--- config.mk ---
export PLATFORM = ihp-sg13g2
export DESIGN_NAME = dmem_port_arbiter
export DESIGN_NICKNAME = d
export VERILOG_FILES = /design/src/rtl/dmem_port_arbiter.sv
export SDC_FILE = /design/constraint.sdc
export NUM_CORES = 1
export LEC_CHECK = 0
export BUFFER_PORTS_ARGS = -buffer_cell sg13g2_buf_1
export CORE_MARGIN = 22
export CORE_UTILIZATION = 39
export DETAILED_ROUTE_END_ITERATION = 16
export MAX_ROUTING_LAYER = Metal4
export PLACE_DENSITY = 0.77
export SYNTH_ARGS = -nofsm -noshare
export SYNTH_HDL_FRONTEND = slang
export SYNTH_SLANG_ARGS = --single-unit
--- constraint.sdc ---
create_clock -name clk -period 1 [get_ports clk]
set_input_delay 0.15 -clock clk [delete_from_list [all_inputs] [get_ports clk]]
set_output_delay 0.15 -clock clk [all_outputs]
set_load 0.005 [all_outputs]
--- src/rtl/dmem_port_arbiter.sv ---
// Two-requester arbiter for the single data-memory port: CPU has fixed priority,
// DMA gets a forced grant after MAXWAIT denials; reads return tagged one cycle later.
module dmem_port_arbiter #(
    parameter int                DBITS   = 16,
    parameter int                ABITS   = 12,
    parameter int                MAXWAIT = 4,
    parameter logic [DBITS-1:0]  BADVAL  = 16'hDEAD
) (
    input  logic              clk,
    input  logic              rst,
    input  logic              cpu_req,
    input  logic              cpu_we,
    input  logic [DBITS-1:0]  cpu_addr,
    input  logic [DBITS-1:0]  cpu_din,
    output logic              cpu_gnt,
    output logic              cpu_rvalid,
    output logic [DBITS-1:0]  cpu_dout,
    input  logic              dma_req,
    input  logic              dma_we,
    input  logic [DBITS-1:0]  dma_addr,
    input  logic [DBITS-1:0]  dma_din,
    output logic              dma_gnt,
    output logic              dma_rvalid,
    output logic [DBITS-1:0]  dma_dout,
    output logic [ABITS-1:0]  mem_addr,
    output logic [DBITS-1:0]  mem_din,
    output logic              mem_we,
    input  logic [DBITS-1:0]  mem_dout,
    output logic              dma_starved
);

    localparam logic [3:0] MAX_WAIT = 4'(MAXWAIT);

    logic [3:0]       waitcnt;
    logic [3:0]       waitcnt_nxt;
    logic             cpu_inwin;
    logic             dma_inwin;
    logic             any_gnt;
    logic             win_we;
    logic             win_inwin;
    logic             tag_valid;
    logic             tag_owner;   // 0 = CPU, 1 = DMA
    logic             tag_inwin;
    logic [DBITS-1:0] rd_data;
    logic [DBITS-1:0] cpu_dout_q;
    logic [DBITS-1:0] dma_dout_q;
    logic             unused_addr_bits;

    // Byte-address bit 0 never selects anything in a word-wide memory.
    assign unused_addr_bits = cpu_addr[0] ^ dma_addr[0];

    assign cpu_inwin = (cpu_addr[DBITS-1:ABITS+1] == '0);
    assign dma_inwin = (dma_addr[DBITS-1:ABITS+1] == '0);

    // Arbitration is purely combinational on the current request.
    assign dma_starved = dma_req && (waitcnt == MAX_WAIT);
    assign cpu_gnt     = cpu_req && !dma_starved;
    assign dma_gnt     = dma_req && !cpu_gnt;
    assign any_gnt     = cpu_gnt || dma_gnt;

    // Without any grant the port idles on the CPU's values.
    assign win_we    = dma_gnt ? dma_we    : cpu_we;
    assign win_inwin = dma_gnt ? dma_inwin : cpu_inwin;
    assign mem_addr  = dma_gnt ? dma_addr[ABITS:1] : cpu_addr[ABITS:1];
    assign mem_din   = dma_gnt ? dma_din : cpu_din;
    assign mem_we    = !rst && any_gnt && win_we && win_inwin;

    always_comb begin
        // NOTE: default first so every path assigns waitcnt_nxt and no latch is inferred.
        waitcnt_nxt = 4'd0;
        if (dma_req && !dma_gnt && (waitcnt != MAX_WAIT))
            waitcnt_nxt = waitcnt + 4'd1;
    end

    always_ff @(posedge clk or posedge rst) begin
        if (rst) begin
            waitcnt   <= 4'd0;
            tag_valid <= 1'b0;
            tag_owner <= 1'b0;
            tag_inwin <= 1'b0;
        end else begin
            // NOTE: non-blocking assignments so every register samples pre-edge values.
            waitcnt   <= waitcnt_nxt;
            tag_valid <= any_gnt && !win_we;
            tag_owner <= dma_gnt;
            tag_inwin <= win_inwin;
        end
    end

    assign rd_data    = tag_inwin ? mem_dout : BADVAL;
    assign cpu_rvalid = tag_valid && !tag_owner;
    assign dma_rvalid = tag_valid &&  tag_owner;
    assign cpu_dout   = cpu_rvalid ? rd_data : cpu_dout_q;
    assign dma_dout   = dma_rvalid ? rd_data : dma_dout_q;

    // Hold registers keep each requester's last read visible between returns.
    always_ff @(posedge clk or posedge rst) begin
        if (rst) begin
            cpu_dout_q <= '0;
            dma_dout_q <= '0;
        end else begin
            cpu_dout_q <= cpu_dout;
            dma_dout_q <= dma_dout;
        end
    end

endmodule

==> impl_results.md, run 1 <==
* Crit Path Category: register to output pin
* TritonCTS clock tree: built
* Reg2reg start: waitcnt[3]
* Delay-heaviest family, CP: simple AND/OR/NAND/NOR gates
* Initial DRC count at roughly 130
* Area Overhead vs Synth at 66.9%
* Failing checks: setup timing
* Required time of the critical path at approximately 0.85 ns
* Hold Startpoint: mem_dout[1]
* Slowest library cell on the worst path: dfrbpq_1
* Syn Inst Count at 192
* Vias in the first global route at 2384
* Antenna violations before repair at 0
* Hold Path End: cpu_dout_q[1]
* Predominant post-synthesis flop cell: dfrbpq_1
* ANT nets after route at 0
* Worst-path fanout max at 7
* Post-DP HPWL at roughly 8800 µm
* CP Capture Type: output pin
* Fraction of layout instances using a drive strength above 1 at 0.210
* Remaining Overflow, GRT at 0
* Nets at 523
* Die width at 140 µm
* Peak VDD IR at 11.0 mV
* Row Count at 25
* Arrival time worst endpoint at 1.22 ns
* Largest area contributor in the netlist: dfrbpq_1
* Flop and latch count out of synthesis at 39
* GRT Overall Usage at 0.109
* I/O Buffers at 149
* Hold crit path type: primary input to register
* Post-synthesis cell type count at 22
* Fmax at 732 MHz
* Io pins at 152
* Clk slew on worst S/H paths at 0.04 ns
* Final setup margin at -0.366 ns
* Synth top area share at 0.529
* Worst clock skew at 0.00361 ns
* Sequential fraction of the synthesis area at 0.529
* Synth top cells by count: nand2_1, dfrbpq_1, o21ai_1
* Outcome: finished with violations
* Worst skew pair latency at 0.22 ns
* Endpoint of the worst register-to-register path: waitcnt[0]
* Max-fanout violation count at 0
* Die area at a little under 20000 µm²
* First-pass GRT wire length at 16700 µm
* Hold-fix buffers at CTS at 0
* Worst rel slew slack at 0.909
* Worst Tran Pin Value at 0.227 ns
* CTS sink cnt at 39
* Vias post-DR at 2246
* Pwr Density at roughly 670 nW/µm²
* Drt wl/cell at 26.5 µm
* Leakage at 242 nW
* CP bufs+invs at 2
* H-tree level count at 3
* Tapcell count at 0
* Dpl ws at -0.166 ns
* Core area at 9070 µm²
* Internal reg-to-reg setup slack at -0.12 ns
* Vias per cell at 5.08
* Total Wirelength at 11700 µm
* Residual DRC at 0
* Syn Std Cell Area at 3610 µm²
* YS warnings at 1
* Area after DPL at ~4800 µm²
* Worst setup startpoint: waitcnt[3]
* Period utilization at 1.37
* Cell with the most instances after synthesis: nand2_1
* Placer Congestion at 0.811
* R2R cell count at 10
* # setup viols final at 66
* Largest net degree at the start of global routing at 9
* CTS Buf Count at 9
* Design Area, Final at 6030 µm²
* Hold path depth at 3
* RSZ-0062 raised after global routing: true
* Initial Utilization at 0.398
* CP startpoint kind: register
* Die H at 140 µm
* Worst path max stage delay at about 0.18 ns
* Syn avg cell area at around 19 µm²
* CP Cell Sequence: or2_2, o21ai_1, and2_2, buf_4, mux2_1, buf_1
* Iteration count of the initial detailed-routing pass at 4
* Fin. Hold Viols at 0
* Main area contributors after synthesis: dfrbpq_1, mux2_1, o21ai_1, nand2_1, buf_16
* Diodes inserted at 0
* CTS root buf: buf_4
* Hold_ws at between 0.1 and 0.15 ns
* Final Total Pwr at between 4 and 5 mW
* Clock Tree Buf Depth at 2
* Max-slew violations at 0
* Max cap viols at 0
* Syn nets at 278
* Tmin final at 1.37 ns
-- cell families after synthesis --
group           Yosys count  synth area share
buf+inv                  18            0.0693
mux                      30             0.151
flops                    39             0.529
compound gates           36            0.0930
xor+xnor                  2           0.00804
simple gates             67             0.150
-- flip-flops by register name, summed over array words and instances (netlist names) --
| signal | cells |
|---|---|
| cpu_dout_q | 16 |
| dma_dout_q | 16 |
| tag_inwin | 1 |
| tag_owner | 1 |
| tag_valid | 1 |
| waitcnt | 4 |
-- routing by layer --
metal   share of wire  vias up  track usage  wire length, µm
Metal1              -     1180            -                -
Metal2           0.49     1021        0.180             5790
Metal3           0.49       45        0.137             5720
Metal4          0.018        0      0.00120              211
Metal5              0        -            -                0
-- cell usage in the layout, fill, tap and decap left out, types with 2 or more instances in the layout --
cell type,count
buf_1,188
buf_16,8
buf_2,40
buf_4,13
buf_8,12
dfrbpq_1,35
dfrbpq_2,4
inv_1,4
inv_2,2
mux2_1,30
nand2_1,38
nand2_2,2
nor2_1,4
nor2b_1,5
nor2b_2,6
nor3_1,3
o21ai_1,33
xnor2_1,2
-- metrics by stage --
stage,std cells,TNS (ns),util
after detailed placement,365,-4.05,0.528
after floorplan,192,-0.904,-
final,442,-13.34,0.664
after global placement,365,-3.23,0.528
after CTS,440,-12.91,0.639
after global routing,442,-18.66,0.664
-- area by class of cell --
type / count / area [µm²]
Clock buffer: 15 / 174
Clock inverter: 1 / 5.44
Fill cell: 437 / 3050
Inverter: 6 / 49.0
Multi-Input combinational cell: 135 / 1490
Sequential cell: 39 / 1920
Timing Repair Buffer: 246 / 2390
-- worst reg2reg max path, stage by stage, from the launching register on --
cell      delay (ns)
dfrbpq_1        0.18
or2_2           0.14
buf_1           0.09
nor3_2          0.11
buf_1           0.09
buf_1           0.07
buf_1           0.07
buf_1           0.07
buf_1           0.07
buf_1           0.07
nor3_1          0.04
-- power breakdown --
part | internal [mW] | switching [mW] | total (mW)
registers | 2.34 | 0.0367 | 2.38
logic | 0.505 | 0.396 | 0.902
clock network | 0.400 | 0.359 | 0.759
total | 3.25 | 0.792 | 4.04
-- what timing repair did --
item                       4_1_cts  5_1_grt
gates resized for setup         65       37
setup buffers                   59       29
setup endpoints to repair       67       74
pin swaps                       33       21
-- worst max-delay path by stage --
stage / cells past startpoint / slack [ns] / end
floorplan: 6 / -0.03 / mem_din[10]
global placement: 6 / -0.12 / mem_addr[9]
detailed placement: 6 / -0.17 / mem_din[0]
CTS: 6 / -0.37 / mem_din[6]
global route: 6 / -0.46 / mem_din[0]
finish: 6 / -0.37 / mem_din[0]
Note: power is estimated with default switching activity, not from simulation.
==> run 2: changes to the inputs <==
--- a/config.mk
+++ b/config.mk
@@ -6,6 +6,7 @@
 export NUM_CORES = 1
 export LEC_CHECK = 0
 export BUFFER_PORTS_ARGS = -buffer_cell sg13g2_buf_1
+export CORE_ASPECT_RATIO = 0.6
 export CORE_MARGIN = 22
 export CORE_UTILIZATION = 39
 export DETAILED_ROUTE_END_ITERATION = 16
==> impl_results.md, run 2 (synthesized netlist as in run 1, its figures left out) <==
* Outcome: finished with violations (unchanged)
* Failing checks: setup timing (unchanged)
* Fin. Hold Viols at 0 (unchanged)
* I/O Buffers at 149 (unchanged)
* Antenna violations before repair at 0 (unchanged)
* Remaining Overflow, GRT at 0 (unchanged)
* Largest net degree at the start of global routing at 9 (unchanged)
* Hold-fix buffers at CTS at 0 (unchanged)
* Initial Utilization at 0.406 (was 0.398)
* Post-DP HPWL at 9550 µm (was 8760 µm)
* Hold crit path type: primary input to register (unchanged)
* Hold_ws at 0.139 ns (was 0.140 ns)
* Fill count at 448 (was 437)
* Die width at 168 µm (was 140 µm)
* CP bufs+invs at 3 (was 2)
* Slowest library cell on the worst path: dfrbpq_1 (unchanged)
* Iteration count of the initial detailed-routing pass at 4 (unchanged)
* CP Cell Sequence: or2_2, o21ai_1, and2_2, buf_8, buf_16, mux2_1, buf_2 (was or2_2, o21ai_1, and2_2, buf_4, mux2_1, buf_1)
* Max cap viols at 0 (unchanged)
* Arrival time worst endpoint at 1.25 ns (was 1.22 ns)
* CP startpoint kind: register (unchanged)
* CTS Buf Count at 9 (unchanged)
* Tmin final at 1.40 ns (was 1.37 ns)
* Pwr Density at 687 nW/µm² (was 670 nW/µm²)
* CTS root buf: buf_4 (unchanged)
* Io pins at 152 (unchanged)
* Fmax at 715 MHz (was 732 MHz)
* Period utilization at 1.40 (was 1.37)
* Tapcell count at 0 (unchanged)
* Leakage at 245 nW (was 242 nW)
* Worst Tran Pin Value at 0.201 ns (was 0.227 ns)
* Delay-heaviest family, CP: simple AND/OR/NAND/NOR gates (unchanged)
* Initial DRC count at 82 (was 132)
* CP Capture Type: output pin (unchanged)
* Placed Instances at 371 (was 365)
* Max-fanout violation count at 0 (unchanged)
* Worst rel slew slack at 0.920 (was 0.909)
* Residual DRC at 0 (unchanged)
* Vias post-DR at 2156 (was 2246)
* Core area at 8890 µm² (was 9070 µm²)
* Worst-path fanout max at 8 (was 7)
* Most frequent cells in the layout: buf_1, buf_2, nand2_1 (unchanged)
* Vias per cell at 5.15 (was 5.08)
* Drt wl/cell at 29.1 µm (was 26.5 µm)
* Die area at 19900 µm² (was 19700 µm²)
* Worst clock skew at 0.00367 ns (was 0.00361 ns)
* Required time of the critical path at 0.85 ns (about the same)
* Row Count at 19 (was 25)
* Vias in the first global route at 2310 (was 2384)
* Worst path max stage delay at 0.18 ns (about the same)
* GRT Overall Usage at 0.111 (was 0.109)
* Area Overhead vs Synth at 58.0% (was 66.9%)
* Finished Layout Cells at 419 (was 442)
* Top flop regs: cpu_dout_q (16), dma_dout_q (16), waitcnt (4) (unchanged)
* Total Wirelength at 12200 µm (was 11700 µm)
* ANT nets after route at 0 (unchanged)
* # setup viols final at 68 (was 66)
* Nets at 500 (was 523)
* Diodes inserted at 0 (unchanged)
* Commonest non-fill, non-tap cell in the layout: buf_1 (unchanged)
* Crit Path Category: register to output pin (unchanged)
* First-pass GRT wire length at 17200 µm (was 16700 µm)
* TritonCTS clock tree: built (unchanged)
* Placer Congestion at 0.932 (was 0.811)
* Max-slew violations at 0 (unchanged)
* RSZ-0062 raised after global routing: true (unchanged)
* Die H at 119 µm (was 140 µm)
* Clock Tree Buf Depth at 2 (unchanged)
* Fraction of layout instances using a drive strength above 1 at 0.203 (was 0.210)
* Peak VDD IR at 8.58 mV (was 11.0 mV)
* H-tree level count at 3 (unchanged)
* CTS sink cnt at 39 (unchanged)
* Clk slew on worst S/H paths at 0.04 ns (about the same)
* Worst skew pair latency at 0.22 ns (about the same)
* Final setup margin at -0.399 ns (was -0.366 ns)
## run 2: changes by cell type in the layout (fill, tap and decap cells not counted), moves of 4 or more
cell,delta
nor2b_1,+6
nor2b_2,-6
buf_2,+7
buf_16,-4
buf_1,-25
buf_4,-4
## run 2: cell type report
class                           instances  area, µm²  area share
Clock inverter                          1       5.44    0.000954
Inverter                                6       39.9     0.00700
Timing Repair Buffer                  223       2100       0.368
Clock buffer                           15        174      0.0305
Sequential cell                        39       1910       0.335
Multi-Input combinational cell        135       1470       0.258
## run 2: routing by layer
metal | part of all wire | up-vias | wire, µm | track usage
Metal5 | 0 | - | 0 | -
Metal4 | 0.022 | 0 | 268 | 0
Metal3 | 0.54 | 41 | 6570 | 0.155
Metal2 | 0.44 | 986 | 5340 | 0.165
Metal1 | - | 1129 | - | -
## run 2: worst paths after layout
kind	from	endpoint	slack (ns)	cells after the start
hold / removal	mem_dout[4]	cpu_dout_q[4]	0.14	3
setup / recovery	waitcnt[3]	mem_din[12]	-0.40	7
max in group asynchronous	rst	dma_dout_q[9]	0.50	4
setup reg to reg	waitcnt[3]	waitcnt[0]	-0.22	11
min in group asynchronous	rst	tag_owner	0.21	2
hold reg to reg	dma_dout_q[5]	dma_dout_q[5]	0.30	2
## run 2: what timing repair did
| item | 4_1_cts | 5_1_grt |
|---|---|---|
| gates resized for setup | 59 | 19 |
| setup buffers | 28 | 8 |
| endpoints found under the hold margin | 0 | 0 |
| cloned | 0 | 0 |
| pin swaps | 15 | 8 |
| setup endpoints to repair | 67 | 71 |
## run 2: stage by stage
stage / worst slack, ns / power [mW] / area, µm² / util / TNS (ns)
2_1_floorplan: -0.0325 / 2.68 / 3610 / - / -0.904
3_3_place_gp: -0.114 / 3.01 / 4920 / 0.553 / -2.69
3_5_place_dp: -0.152 / 3.04 / 4920 / 0.553 / -3.56
4_1_cts: -0.383 / 3.91 / 5560 / 0.625 / -16.01
5_1_grt: -0.483 / 4.09 / 5700 / 0.641 / -22.50
6_report: -0.399 / 3.92 / 5700 / 0.641 / -15.82
## run 2: worst min-delay path, cell delays in order
cell and delay (ns):
buf_1 0.05, nand2_1 0.05, o21ai_1 0.08
## run 2: power breakdown
group          internal [mW]  total [mW]  switching (mW)
clock network          0.400       0.761           0.361
registers               2.34        2.37          0.0356
logic                  0.420       0.781           0.361
total                   3.16        3.92           0.757
